## config.mk

```make
export PLATFORM = ihp-sg13g2
export DESIGN_NAME = seq_divider
export DESIGN_NICKNAME = d
export VERILOG_FILES = /design/src/rtl/seq_divider.sv
export SDC_FILE = /design/constraint.sdc
export NUM_CORES = 1
export LEC_CHECK = 0
export BUFFER_PORTS_ARGS = -buffer_cell sg13g2_buf_2
export CAP_MARGIN = 5
export CORE_UTILIZATION = 30
export CTS_CLUSTER_DIAMETER = 40
export CTS_CLUSTER_SIZE = 8
export DETAILED_ROUTE_END_ITERATION = 6
export PLACE_DENSITY_LB_ADDON = 0.05
export SYNTH_ARGS = -nofsm -noshare
export SYNTH_HDL_FRONTEND = slang
export SYNTH_SLANG_ARGS = --single-unit
```

## constraint.sdc

```tcl
create_clock -name clock -period 6.65 [get_ports clock]
set_clock_uncertainty 0.2 [all_clocks]
set_input_delay 0.9975 -clock clock [delete_from_list [all_inputs] [get_ports clock]]
set_output_delay 0.9975 -clock clock [all_outputs]
set_load 0.01 [all_outputs]
```

## src/rtl/seq_divider.sv

```systemverilog
// Multicycle restoring divider, one quotient bit per clock, signed or unsigned per operation.
// Define SEQ_DIVIDER_OVF_EN to add the overflow output for signed -2^(DVD_W-1) / -1.
module seq_divider #(
   parameter int unsigned DVD_W = 64,
   parameter int unsigned DVS_W = 32
) (
   input  logic             clock,
   input  logic             reset,
   input  logic             start,
   input  logic             is_signed,
   input  logic [DVD_W-1:0] dividend,
   input  logic [DVS_W-1:0] divisor,
   output logic             busy,
   output logic             valid,
   output logic [DVD_W-1:0] quotient,
   output logic [DVS_W-1:0] remainder,
   output logic             div_by_zero
`ifdef SEQ_DIVIDER_OVF_EN
   ,
   output logic             overflow
`endif
);

   localparam int unsigned CntW = $clog2(DVD_W + 1);

   typedef enum logic [1:0] {StIdle, StPrep, StIter, StFix} state_e;

   state_e state_q, state_d;

   logic [DVD_W-1:0] dvd_q;
   logic [DVS_W-1:0] dvs_q;
   logic             sgn_q;
   logic             neg_q_q;
   logic             neg_r_q;
   logic [DVD_W-1:0] work_q;
   logic [DVS_W-1:0] dvs_abs_q;
   logic [DVS_W-1:0] prem_q;
   logic [CntW-1:0]  cnt_q;

   logic             dvs_zero;
   logic [DVD_W-1:0] dvd_abs;
   logic [DVS_W-1:0] dvs_abs;
   logic [DVS_W:0]   rem_shift;
   logic [DVS_W-1:0] diff;
   logic             fits;

   always_comb begin
      dvs_zero  = (dvs_q == '0);
      dvd_abs   = (sgn_q & dvd_q[DVD_W-1]) ? -dvd_q : dvd_q;
      dvs_abs   = (sgn_q & dvs_q[DVS_W-1]) ? -dvs_q : dvs_q;
      // work_q shifts dividend bits out of the top while quotient bits enter at the bottom
      rem_shift = {prem_q, work_q[DVD_W-1]};
      fits      = (rem_shift >= {1'b0, dvs_abs_q});
      // modulo subtraction is exact whenever fits is set
      diff      = rem_shift[DVS_W-1:0] - dvs_abs_q;
   end

   always_comb begin
      state_d = state_q;
      unique case (state_q)
         StIdle:  if (start) state_d = StPrep;
         StPrep:  state_d = dvs_zero ? StIdle : StIter;
         StIter:  if (cnt_q == CntW'(1)) state_d = StFix;
         StFix:   state_d = StIdle;
         default: state_d = StIdle;
      endcase
   end

   always_ff @(posedge clock) begin
      if (reset) begin
         state_q <= StIdle;
      end else begin
         state_q <= state_d;
      end
   end

   always_ff @(posedge clock) begin
      if (reset) begin
         dvd_q       <= '0;
         dvs_q       <= '0;
         sgn_q       <= 1'b0;
         neg_q_q     <= 1'b0;
         neg_r_q     <= 1'b0;
         work_q      <= '0;
         dvs_abs_q   <= '0;
         prem_q      <= '0;
         cnt_q       <= '0;
         busy        <= 1'b0;
         valid       <= 1'b0;
         quotient    <= '0;
         remainder   <= '0;
         div_by_zero <= 1'b0;
`ifdef SEQ_DIVIDER_OVF_EN
         overflow    <= 1'b0;
`endif
      end else begin
         unique case (state_q)
            StIdle: begin
               if (start) begin
                  dvd_q       <= dividend;
                  dvs_q       <= divisor;
                  sgn_q       <= is_signed;
                  neg_q_q     <= is_signed & (dividend[DVD_W-1] ^ divisor[DVS_W-1]);
                  neg_r_q     <= is_signed & dividend[DVD_W-1];
                  busy        <= 1'b1;
                  valid       <= 1'b0;
                  div_by_zero <= 1'b0;
`ifdef SEQ_DIVIDER_OVF_EN
                  overflow    <= 1'b0;
`endif
               end
            end
            StPrep: begin
               if (dvs_zero) begin
                  quotient    <= '1;
                  remainder   <= dvd_q[DVS_W-1:0];
                  div_by_zero <= 1'b1;
                  valid       <= 1'b1;
                  busy        <= 1'b0;
               end else begin
                  work_q    <= dvd_abs;
                  dvs_abs_q <= dvs_abs;
                  prem_q    <= '0;
                  cnt_q     <= CntW'(DVD_W);
               end
            end
            StIter: begin
               work_q <= {work_q[DVD_W-2:0], fits};
               prem_q <= fits ? diff : rem_shift[DVS_W-1:0];
               cnt_q  <= cnt_q - CntW'(1);
            end
            StFix: begin
               quotient  <= neg_q_q ? -work_q : work_q;
               remainder <= neg_r_q ? -prem_q : prem_q;
               valid     <= 1'b1;
               busy      <= 1'b0;
`ifdef SEQ_DIVIDER_OVF_EN
               overflow  <= sgn_q & (dvd_q == {1'b1, {(DVD_W-1){1'b0}}}) & (&dvs_q);
`endif
            end
            default: ;
         endcase
      end
   end

endmodule

```

-- After elaboration in Yosys (flattened, before gate mapping)
Index checks and enable logic that the tools add are counted.
Widths: inputs -> output; s select.
- input bits: 100
- latch bits: 0
- ROM bits: 0
- bits in writable memories: 0
- output and inout bits: 99
- bits in registers: 335
- memories kept: 0
- shift operators: 0
- add/sub/neg operators: 6
- divide/modulo/power cells: 0
- muxes and demuxes: 26
- bitwise operators: 6
- reduce and logical (&&, ||, !) cells: 13
- $mul: 0
- order comparisons: 1
- equality and inequality tests: 8
- operators by type and width (cell ; number):
    $mux 64 ; 4
    $pmux 64 s2 ; 2
    $mux 32 ; 5
    $neg 64->64 ; 2
    $pmux 32 s2 ; 2
    $neg 32->32 ; 2
    $ge 33x32->1 ; 1
    $logic_not 32->1 ; 1
    $sub 32x32->32 ; 1
    $pmux 7 s2 ; 1
    $reduce_and 2->1 ; 5
    $ne 2x2->1 const B ; 4
    $pmux 2 s4 ; 1
    $eq 7x1->1 const B ; 1
    $mux 7 ; 1
    $sub 7x1->7 const B ; 1
    $mux 2 ; 3
    $pmux 1 s3 ; 2
    $reduce_and 3->1 ; 2
    $reduce_bool 2->1 ; 3
    $and 1x1->1 ; 4
    $eq 2x2->1 const B ; 2
    $mux 1 ; 4
    $reduce_bool 3->1 ; 1
    5 further kinds ; 5

-- Longest topological paths before layout
Gate-level depths: netlist of run 1.
- depth in word-level cells: 4
- gate-level depth with buffers: 20
- mapped depth without buffers: 12

-- Worst setup path after synthesis of run 1
OpenSTA, ideal clock, no wires.
- kind: reg2reg
- start: reg dvd_q[0]
- end: reg work_q[62]
- slack: 4054 ps
- arrival time: 2270 ps
- required time: 6324 ps
- stages on the path, launching flop included: 19
- buffers on the path: 6
- setup time: 126 ps
- cells stage by stage: dfrbpq_1 buf_4 or4_1 buf_2 nor4_2 nand4_1 buf_4 nor4_2 and4_1 buf_4 and4_1 buf_4 nand3_1 buf_2 nand3b_1 o21ai_1 xnor2_1 nand2_1 a21oi_1
- word-level cells in the longest chain between the ends: 4
- ends and longest elaborated chain (element ; line ; RTL):
    start, declared ; 30 ; logic [DVD_W-1:0] dvd_q;
    start signal, assigned ; 100 ; dvd_q <= dividend;
    $neg 64->64 ; 49 ; dvd_abs = (sgn_q & dvd_q[DVD_W-1]) ? -dvd_q : dvd_q;
    $mux 64 ; 49 ;
    $mux 64 ; 114 ; if (dvs_zero) begin
    $pmux 64 s2 ; 97 ; unique case (state_q)
    end signal, assigned ; 121 ; work_q <= dvd_abs;
    end signal, assigned ; 128 ; work_q <= {work_q[DVD_W-2:0], fits};
    end, declared ; 35 ; logic [DVD_W-1:0] work_q;
No other way between the ends. The select of a mux whose other input is x is not followed.
A chain may end at the register's enable or synchronous reset.

-- Worst setup path in the final report of run 1
- start: reg dvs_q[0]
- end: reg quotient[16]
- word-level cells in the longest chain between the ends: 3
- ends and longest elaborated chain (element ; line ; RTL):
    start, declared ; 31 ; logic [DVS_W-1:0] dvs_q;
    start signal, assigned ; 101 ; dvs_q <= divisor;
    $logic_not 32->1 ; 48 ; dvs_zero = (dvs_q == '0);
    $ne 2x2->1 (no line) ; -- ;
    $reduce_and 2->1 (no line) ; -- ;
    end signal, assigned ; 133 ; quotient <= neg_q_q ? -work_q : work_q;
    end, declared ; 15 ; output logic [DVD_W-1:0] quotient,
No other way between the ends.

==> flow_metrics.py, run 1 <==
metrics = {
    "timing": {
        "period_share_pct": 53.81,
        "fin_crit_ns": 3.578,
        "drv_fanout": 1,
        "fin_setup_tns_ns": 0,
        "rsz0062_at_grt": "false",
        "fmax_mhz": 279.5,
        "worst_slew_pin_slew_ns": 0.8738,
        "finalHoldViolCount": 0,
        "finalSetupViolCount": 0,
        "drv_slew": 0,
        "slew_headroom_pct": 65.15,
    },
    "job": {
        "maxCapViolCount": 0,
    },
    "synth": {
        "synthCells": 2685,
        "synth_seq_cells": 335,
        "yosysWarningCount": 1,
        "syn_area_per_cell_um2": 14.26,
        "syn-cell-area_um2": 38290,
        "synth_seq_area_share_pct": 42.86,
        "ys.flop_type": "dfrbpq_1",
        "synth_cell_types": 37,
    },
    "finish": {
        "syn_to_final_growth_pct": 21.49,
        "fin_cells": 3245,
        "drive_gt1_share_pct": 11.31,
        "layout_common_cells": "nand2_1 (436), dfrbpq_1 (335), tiehi (335)",
        "antenna_cells": 0,
        "final_common_cell": "nand2_1",
        "final_cell_area_um2": 46520,
        "final_net_count": 3282,
    },
    "clock_tree": {
        "clock_sinks": 335,
        "cts_tree": "built",
        "h-tree-depth": 4,
        "postCtsSetupBuffers": 0,
        "path_clk_slew_ns": 0.02,
        "numCtsBuffers": 113,
        "cts.repair.resized": 0,
        "cts-root-buf": "buf_16",
        "clock_path_buffers": 3,
        "cts_hold_buf": 0,
        "insertion_delay_ns": 0.34,
    },
    "route": {
        "detail_route.iter0.violations": 837,
        "first_pass_iters": 5,
        "drc_errors": 0,
        "via_per_inst": 5.646,
        "vias": 18320,
        "routed-wl-metal4_um": 1167,
        "dr_wl_metal3_um": 44790,
        "wl_metal2_um": 47410,
        "routed_wl_um": 93380,
        "ant_nets": 0,
        "routedWlPerCell_um": 28.78,
    },
    "global_route": {
        "grt_pass1_wl_um": 140400,
        "track_usage_pct": 7.914,
        "gr-total-overflow": 0,
        "grt_max_degree": 17,
        "grt_pass1_vias": 19430,
        "antenna_found_initial": 0,
    },
    "pwr": {
        "p_leak_nw": 5222,
        "ir_worst_vdd_mv": 7.785,
        "powerDensity_nw_per_um2": 158.3,
        "p_total_mw": 7.366,
    },
    "placement": {
        "numPlacedInstances": 3067,
        "hpwl_um": 75780,
        "io_buffers": 198,
        "dpl_cell_area_um2": 40790,
        "gp_congestion": 0.5048,
    },
    "worst_setup_path": {
        "endpoint_kind": "flip-flop",
        "crit_fanout": 8,
        "cp.arrival_ns": 3.58,
        "worst-setup-path-type": "reg2reg",
        "worstPathRequired_ns": 6.65,
        "start_kind": "flip-flop",
    },
    "floorplanning": {
        "fp.dieH_um": 392.3,
        "dieArea_um2": 153900,
        "die_w_um": 392.3,
        "initial_core_util_pct": 30.22,
        "rows": 94,
        "core_um2": 126700,
        "well_tap_count": 0,
        "pin_count": 199,
    },
    "status": {
        "violations": "fanout limit",
        "outcome": "complete, but fails checks",
    },
    "hold_path": {
        "hold_path.class": "reg2reg",
    },
}
## per-stage QoR
| stage | hold slack (ns) | setup slack, ns | util [%] |
|---|---|---|---|
| 2_1_floorplan | 0.07759 | 4.054 | - |
| 3_3_place_gp | 0.09199 | 3.093 | 32.19 |
| 3_5_place_dp | 0.09330 | 2.999 | 32.19 |
| 4_1_cts | 0.09908 | 3.006 | 36.71 |
| 5_1_grt | 0.1158 | 2.706 | 36.71 |
| 6_report | 0.09555 | 3.072 | 36.71 |
## flip-flops by register name, summed over array words and instances, names as in the netlist, 2 cells and up
| name | flops |
|---|---|
| dvs_abs_q | 32 |
| remainder | 32 |
| work_q | 64 |
| state_q | 2 |
| dvd_q | 64 |
| cnt_q | 7 |
| prem_q | 32 |
| dvs_q | 32 |
| quotient | 64 |
## cell type report
cell class,count,area (µm²)
fill,8358,80200
multi-input combinational,1860,17900
sequential,335,16410
clock buffer,123,5362
timing repair buffer,420,3407
tie,335,2431
inverter,117,638.7
clock inverter,55,364.7
## critical path, stage by stage, from the launching register on
cell and delay, ns:
dfrbpq_1 0.22, nor4_2 0.22, nand4_1 0.18, nor4_2 0.18, and4_1 0.26, nand4_1 0.17, nand2b_1 0.16, or3_1 0.20
o21ai_1 0.32, buf_1 0.23, nand2_1 0.23, buf_1 0.18, buf_1 0.15, buf_1 0.18, buf_1 0.17, a221oi_1 0.18
## synthesized netlist by cell type, drive strengths merged (6+ instances only)
master  number  area, µm²
nand2      436       3164
buf        372       3329
dfrbpq     335      16410
a21oi      315       2863
nor2       205       1495
o21ai      167       1515
xnor2      132       1916
inv        117      638.7
xor2       104       1510
nor3        81      749.3
a22oi       72      781.1
a221oi      61      885.4
nor2b       45      408.2
nand2b      44      399.2
nor4        42      533.4
nand3       34      308.4
or2         31      290.3
and2        21      190.5
nand4       15      163.3
or3         11      139.7
a21o        10      127.0
and3        10      127.0
nand3b       9      114.3
or4          8      116.1
and4         6      87.09
## where the power goes
part / switching (mW) / internal, mW / total, mW
combinational: 0.528 / 0.322 / 0.850
sequential: 0.0854 / 2.88 / 2.96
clock: 0.949 / 2.60 / 3.55
## per-layer routing
layer   GRT usage, %  share of wire, %  vias to the layer above
Metal5             0                 0                        -
Metal4       0.05725               1.2                        0
Metal3         13.74                48                      164
Metal2         18.21                51                     8307
Metal1             -                 -                     9849
## worst paths after layout
check,from,to,slack (ns),depth (start not counted)
worst max-delay path,dvs_q[0],quotient[16],3.07,15
worst min-delay path,dvs_q[6],dvs_q[6],0.1,2
worst max register to register,dvs_q[0],quotient[16],3.07,15
worst min register to register,dvs_q[6],dvs_q[6],0.1,2
## logic make-up (layout without fill, tap and decap cells)
family                    count (synthesis)  count (layout)  synth area share, %
and+or+nand+nor                         998             998                21.64
AOI/OAI and AO/OA                       625             625                16.12
buffers and inverters                   489             715                10.36
DFF                                     335             335                42.86
xor gates and xnor gates                236             236                8.947
other                                     1             335              0.01896
muxes                                     1               1              0.04739
Note: power is estimated with default switching activity, not from simulation.
==> run 2: changes to the inputs <==
--- a/config.mk
+++ b/config.mk
@@ -5,6 +5,7 @@
 export SDC_FILE = /design/constraint.sdc
 export NUM_CORES = 1
 export LEC_CHECK = 0
+export ABC_AREA = 1
 export BUFFER_PORTS_ARGS = -buffer_cell sg13g2_buf_2
 export CAP_MARGIN = 5
 export CORE_UTILIZATION = 30
==> constraint.sdc (replaced) <==
create_clock -name clock -period 2.95 [get_ports clock]
set_clock_uncertainty 0.2 [all_clocks]
set_input_delay 0.4425 -clock clock [delete_from_list [all_inputs] [get_ports clock]]
set_output_delay 0.4425 -clock clock [all_outputs]
set_load 0.01 [all_outputs]
==> run 2 against run 1 <==
The flow finishes with violations (fanout limit, setup timing). Critical endpoint is now dvs_abs_q[10]. Area after synthesis down 2.8%. Non-clock buffer count up 422. Register-to-register slack worse by 3.8 ns. Cell count up 13%. Routed wire length down 0.28%. Via count up 6.2%. Clock-buffer cell count up 9. Combinational power rose to 5.0 times the previous value. Sequential share of layout area down 3.6 points. Global-route usage up 0.085 points.
==> flow_metrics.py, run 2 <==
metrics = {
    "status": {
        "outcome": "complete, but fails checks",
        "violations": "fanout limit, setup timing",
    },
    "synth": {
        "synth_commonest_cells": "a21oi_1 (467), o21ai_1 (339), dfrbpq_1 (335)",
        "synthTopCellsByArea": "dfrbpq_1 (44%), a21oi_1 (11%), o21ai_1 (8.3%), nand2_1 (5.5%), buf_8 (4.6%)",
        "synth_seq_cells": 335,
        "syn_area_per_cell_um2": 14.37,
        "yosysWarningCount": 1,
        "synthCells": 2590,
        "yosysMostFrequentCell": "a21oi_1",
        "ys.flop_type": "dfrbpq_1",
        "netlist.area_leader.share_pct": 44.10,
        "syn-cell-area_um2": 37220,
        "synth_cell_types": 35,
        "synth_seq_area_share_pct": 44.10,
        "synth_area_leader_cell": "dfrbpq_1",
    },
    "global_route": {
        "metal3_usage_pct": 14.28,
        "grt_pass1_vias": 20080,
        "grt_max_degree": 17,
        "grt_pass1_wl_um": 138800,
        "grtUsagemetal4_pct": 0.1142,
        "busiest_layer": "Metal2",
        "antenna_found_initial": 0,
        "track_usage_pct": 7.999,
        "gr-usage-metal2_pct": 17.85,
        "gr-total-overflow": 0,
    },
    "worst_setup_path": {
        "crit_fanout": 2,
        "r2r_start": "dvs_q[1]",
        "cp-startpoint": "dvs_q[1]",
        "crit_path_top_delay_cell": "dfrbpq_1",
        "start_kind": "flip-flop",
        "r2r_slack_ns": -0.68,
        "worstPathRequired_ns": 2.97,
        "timing.rr.end": "dvs_abs_q[10]",
        "worst-setup-path-type": "reg2reg",
        "crit_top_cell": "buf_1",
        "r2r_cells": 43,
        "critPathCapture": "dvs_abs_q[10]",
        "cp_top_family": "buffers and inverters",
        "max_stage_delay_ns": 0.17,
        "endpoint_kind": "flip-flop",
        "cp.arrival_ns": 3.66,
        "cp.depth": 43,
        "crit_buf_inv": 32,
    },
    "clock_tree": {
        "path_clk_slew_ns": 0.02,
        "cts-root-buf": "buf_16",
        "cts_tree": "built",
        "h-tree-depth": 4,
        "clock_sinks": 335,
        "numCtsBuffers": 111,
        "insertion_delay_ns": 0.35,
        "clock_path_buffers": 3,
    },
    "pwr": {
        "p_total_mw": 19.53,
        "comb_power_share_pct": 21.8,
        "p_clk_share_pct": 41.5,
        "powerDensity_nw_per_um2": 376.9,
        "switchingPower_mw": 4.677,
        "p_sw_share_pct": 23.95,
        "ir_worst_vdd_mv": 13.23,
        "power.share.sequential_pct": 36.6,
        "p_int_mw": 14.85,
        "p_leak_nw": 4731,
    },
    "placement": {
        "gp_congestion": 0.4965,
        "hpwl_um": 73950,
        "dpl_cell_area_um2": 42870,
        "io_buffers": 198,
    },
    "finish": {
        "antenna_cells": 0,
        "final_cell_area_um2": 51820,
        "final_common_cell": "buf_1",
        "drive_gt1_share_pct": 20.85,
        "fillers": 7756,
        "final_net_count": 3717,
        "fin_util_pct": 42.35,
        "syn_to_final_growth_pct": 39.25,
        "largestRegisters": "dvd_q x64, quotient x64, work_q x64",
        "layout_common_cells": "buf_1 (518), a21oi_1 (378), o21ai_1 (339)",
    },
    "timing": {
        "rsz0062_at_grt": "true",
        "slew_headroom_pct": 87.39,
        "drv_slew": 0,
        "period_share_pct": 123.2,
        "worst_slew_pin_slew_ns": 0.3161,
        "hold_ws_ns": 0.09839,
        "finalSetupViolCount": 235,
        "worst_slack_ns": -0.6844,
        "finalHoldViolCount": 0,
        "fmax_mhz": 275.1,
        "fin_setup_tns_ns": -137.03,
        "fin_crit_ns": 3.634,
        "drv_fanout": 1,
    },
    "hold_path": {
        "hold_path.class": "reg2reg",
    },
    "floorplanning": {
        "die_w_um": 387.2,
        "well_tap_count": 0,
        "dieArea_um2": 149900,
        "fp.dieH_um": 387.2,
        "rows": 92,
        "core_um2": 122400,
        "initial_core_util_pct": 30.42,
        "pin_count": 199,
    },
    "route": {
        "drc_errors": 0,
        "routed_wl_um": 93110,
        "ant_nets": 0,
        "first_pass_iters": 5,
        "via_per_inst": 5.288,
        "vias": 19460,
        "detail_route.iter0.violations": 741,
        "routedWlPerCell_um": 25.31,
    },
    "job": {
        "maxCapViolCount": 0,
    },
}
## run 2: cell types whose count changed after synthesis, moves of 32 or more
cell / before / now
xnor2_1: 132 / 94
nand3_1: 34 / 72
o21ai_1: 167 / 339
buf_8: 22 / 72
inv_1: 116 / 215
a221oi_1: 61 / 5
buf_1: 286 / 155
nand2_1: 436 / 280
a21oi_1: 314 / 467
nor4_1: 35 / 3
xor2_1: 104 / 20
## run 2: power groups by stage
stage / clock network [mW] / logic [mW] / registers, mW
floorplan: 0 / 2.52 / 7.11
global placement: 0 / 3.65 / 7.20
detailed placement: 0 / 3.67 / 7.20
CTS: 8.20 / 3.86 / 7.16
global route: 8.45 / 4.74 / 7.21
finish: 8.11 / 4.26 / 7.15
## run 2: final cells by class
class	count	area (µm²)	share of cell area (%)
clock buffer	132	5509	10.63
clock inverter	43	275.8	0.5322
inverter	234	1339	2.584
tie	335	2431	4.692
sequential	335	16420	31.68
timing repair buffer	842	8738	16.86
multi-input combinational	1758	17110	33.02
## run 2: cell families (layout without fill, tap and decap cells)
family                 after synthesis  after routing  share of synthesized area [%]
buffers and inverters              496           1251                          12.51
XOR/XNOR                           114            114                          4.447
AO/OA/AOI/OAI                      899            899                          22.45
other                                1            335                        0.01950
flip-flops                         335            335                          44.10
AND/OR/NAND/NOR                    745            745                          16.47
## run 2: how the worst min path moves through the flow
stage	startpoint	endpoint	slack, ns	depth (start not counted)
2_1_floorplan	dvs_abs_q[1]	dvs_abs_q[1]	0.08	2
3_3_place_gp	dvs_abs_q[24]	dvs_abs_q[24]	0.09	2
3_5_place_dp	dvs_abs_q[24]	dvs_abs_q[24]	0.09	2
4_1_cts	dividend[48]	dvd_q[48]	0.02	3
5_1_grt	dividend[18]	dvd_q[18]	0.02	3
6_report	dvs_abs_q[23]	dvs_abs_q[23]	0.1	2
## run 2: worst register-to-register path: cells and delay by family, from the launching register on
family / cells / stage delay (ns)
buf+inv: 32 / 2.23
simple gates: 8 / 0.67
flops: 1 / 0.17
compound gates: 2 / 0.14
xor+xnor: 1 / 0.11
## run 2: per-layer routing
layer / routed length [µm] / up-vias / share of wire (%)
Metal1: - / 10720 / -
Metal2: 47080 / 8564 / 51
Metal3: 44990 / 176 / 48
Metal4: 1044 / 0 / 1.1
Metal5: 0 / - / 0
## run 2: what timing repair did
action | in CTS | in global routing
resized for setup | 63 | 171
hold buffers | 0 | 0
setup buffers | 117 | 85
endpoints found under the setup margin | 234 | 235
pin swaps | 28 | 66
## run 2: through the flow
step / worst slack, ns / cells
2_1_floorplan: -0.4873 / 2924
3_3_place_gp: -0.6072 / 3335
3_5_place_dp: -0.7318 / 3336
4_1_cts: -0.6262 / 3627
5_1_grt: -0.9792 / 3679
6_report: -0.6844 / 3679
==> run 3: changes to the inputs <==
==> constraint.sdc (replaced) <==
create_clock -name clock -period 2.95 [get_ports clock]
set_clock_uncertainty 0.2 [all_clocks]
set_input_delay 0.4425 -clock clock [delete_from_list [all_inputs] [get_ports clock]]
set_output_delay 0.4425 -clock clock [all_outputs]
set_load 0.02 [all_outputs]
==> run 3 against run 2 <==
Sequential power about the same. Register-to-register slack is essentially flat. Sequential share of layout area is 0.98 points lower. The run still ends with fanout limit, setup timing unresolved. Cell count increased by 2.4%. Sequential cell count stayed put. Routed wire length increased by 2.2%. First-iteration DRC count is 10% higher. Combinational power grew 11%. Largest cell class unchanged.
==> flow_metrics.py, run 3 (synthesis gave the netlist of run 2 again) <==
metrics = {
    "timing": {
        "slew_headroom_pct": 84.10,
        "finalSetupViolCount": 235,
        "period_share_pct": 123.3,
        "fin_setup_tns_ns": -102.87,
        "fmax_mhz": 275.0,
        "finalHoldViolCount": 0,
        "drv_slew": 0,
        "worst_slack_ns": -0.6864,
        "drv_fanout": 1,
        "worst_slew_pin_slew_ns": 0.3988,
        "rsz0062_at_grt": "true",
        "fin_crit_ns": 3.636,
    },
    "finish": {
        "final_cell_area_um2": 53500,
        "largestRegisters": "dvd_q x64, quotient x64, work_q x64",
        "drive_gt1_share_pct": 22.08,
        "syn_to_final_growth_pct": 43.75,
        "layout_common_cells": "buf_1 (570), a21oi_1 (368), o21ai_1 (339)",
        "final_net_count": 3778,
        "fin_cells": 3768,
        "final_common_cell": "buf_1",
        "antenna_cells": 0,
    },
    "clock_tree": {
        "numCtsBuffers": 115,
        "h-tree-depth": 4,
        "cts_tree": "built",
        "cts-root-buf": "buf_16",
        "clock_path_buffers": 3,
        "insertion_delay_ns": 0.35,
        "path_clk_slew_ns": 0.02,
        "cts_hold_buf": 0,
        "clock_sinks": 335,
    },
    "floorplanning": {
        "initial_core_util_pct": 30.42,
        "die_w_um": 387.2,
        "rows": 92,
        "dieArea_um2": 149900,
        "pin_count": 199,
        "core_um2": 122400,
        "fp.dieH_um": 387.2,
        "well_tap_count": 0,
    },
    "hold_path": {
        "min_to": "dvs_abs_q[20]",
        "hold_path.class": "reg2reg",
        "min_from": "dvs_abs_q[20]",
        "hold_depth": 2,
    },
    "worst_setup_path": {
        "crit_top_cell": "buf_1",
        "worstPathRequired_ns": 2.96,
        "endpoint_kind": "flip-flop",
        "r2r_slack_ns": -0.69,
        "worst-setup-path-type": "reg2reg",
        "timing.rr.end": "work_q[4]",
        "start_kind": "flip-flop",
        "crit_path_top_delay_cell": "xnor2_1",
        "r2r_start": "dvd_q[3]",
        "crit_fanout": 2,
        "max_stage_delay_ns": 0.20,
        "cp.arrival_ns": 3.65,
        "r2r_cells": 43,
    },
    "placement": {
        "pre_cts_ws_ns": -0.5948,
        "hpwl_um": 73810,
        "dpl_cell_area_um2": 42890,
        "io_buffers": 198,
        "gp_congestion": 0.4942,
        "numPlacedInstances": 3348,
    },
    "status": {
        "outcome": "complete, but fails checks",
        "violations": "fanout limit, setup timing",
    },
    "global_route": {
        "grt_max_degree": 17,
        "grt_pass1_wl_um": 143500,
        "gr-total-overflow": 0,
        "grtUsagemetal4_pct": 0.02508,
        "antenna_found_initial": 0,
        "metal3_usage_pct": 14.63,
        "track_usage_pct": 8.205,
        "busiest_layer": "Metal2",
        "gr-usage-metal2_pct": 18.42,
        "grt_pass1_vias": 20940,
    },
    "route": {
        "ant_nets": 0,
        "first_pass_iters": 5,
        "drc_errors": 0,
        "detail_route.iter0.violations": 815,
        "routed-wl-metal4_um": 1155,
        "dr_wl_metal3_um": 45630,
        "via_per_inst": 5.277,
        "wl_metal2_um": 48410,
        "routed_wl_um": 95200,
        "vias": 19880,
        "routedWlPerCell_um": 25.26,
    },
    "job": {
        "maxCapViolCount": 0,
    },
    "pwr": {
        "p_leak_nw": 4657,
        "p_total_mw": 20.93,
        "ir_worst_vdd_mv": 25.96,
        "powerDensity_nw_per_um2": 391.2,
    },
}
-- run 3: changes by cell type in the layout (fill, tap and decap cells not counted), moves of 14 or more --
cell	delta
inv_2	+15
buf_16	+20
buf_1	+52
buf_8	+14
-- run 3: worst max-delay path by stage --
stage,start,to,slack (ns),cells after the start
after floorplan,work_q[1],quotient[60],-0.49,34
after global placement,dvs_q[2],remainder[27],-0.56,35
after detailed placement,dvd_q[2],work_q[58],-0.59,28
after CTS,dvd_q[3],work_q[58],-0.60,28
after global routing,dvd_q[3],work_q[54],-1.02,29
final,dvd_q[3],work_q[4],-0.69,43
-- run 3: through the flow --
step	hold slack (ns)	utilization [%]
global placement	0.09124	35.05
finish	0.09605	43.72
CTS	0.01694	41.98
detailed placement	0.09482	35.05
global route	0.02584	43.72
floorplan	0.07575	-
-- run 3: report_power, final --
group          internal [mW]  switching (mW)  total, mW
clock                   6.71            2.33       9.05
sequential              6.88           0.274       7.16
combinational           2.22            2.50       4.72
total                   15.8            5.10       20.9
-- run 3: critical path, delay by kind of cell (launching register included) --
kind / cells / cell delay [ns]
flops: 1 / 0.18
buf+inv: 38 / 2.57
simple gates: 2 / 0.18
xor+xnor: 1 / 0.20
compound gates: 2 / 0.18
-- run 3: repair_timing --
action                                  4_1_cts  5_1_grt
setup buffers                               184       73
resized for setup                            83      220
gates cloned                                  0        0
endpoints found under the setup margin      235      235
pin swaps                                    14       68
-- run 3: area by class of cell --
class	instances	area (µm²)
Fill cell	7701	68860
Multi-Input combinational cell	1758	17220
Sequential cell	335	16420
Timing Repair Buffer	899	9488
Clock buffer	142	6142
Tie cell	335	2431
Inverter	234	1344
Clock inverter	65	450.0
-- run 3: layer usage --
layer | part of all wire (%) | vias to the layer above
Metal1 | - | 10880
Metal2 | 51 | 8776
Metal3 | 48 | 229
Metal4 | 1.2 | 0
Metal5 | 0 | -
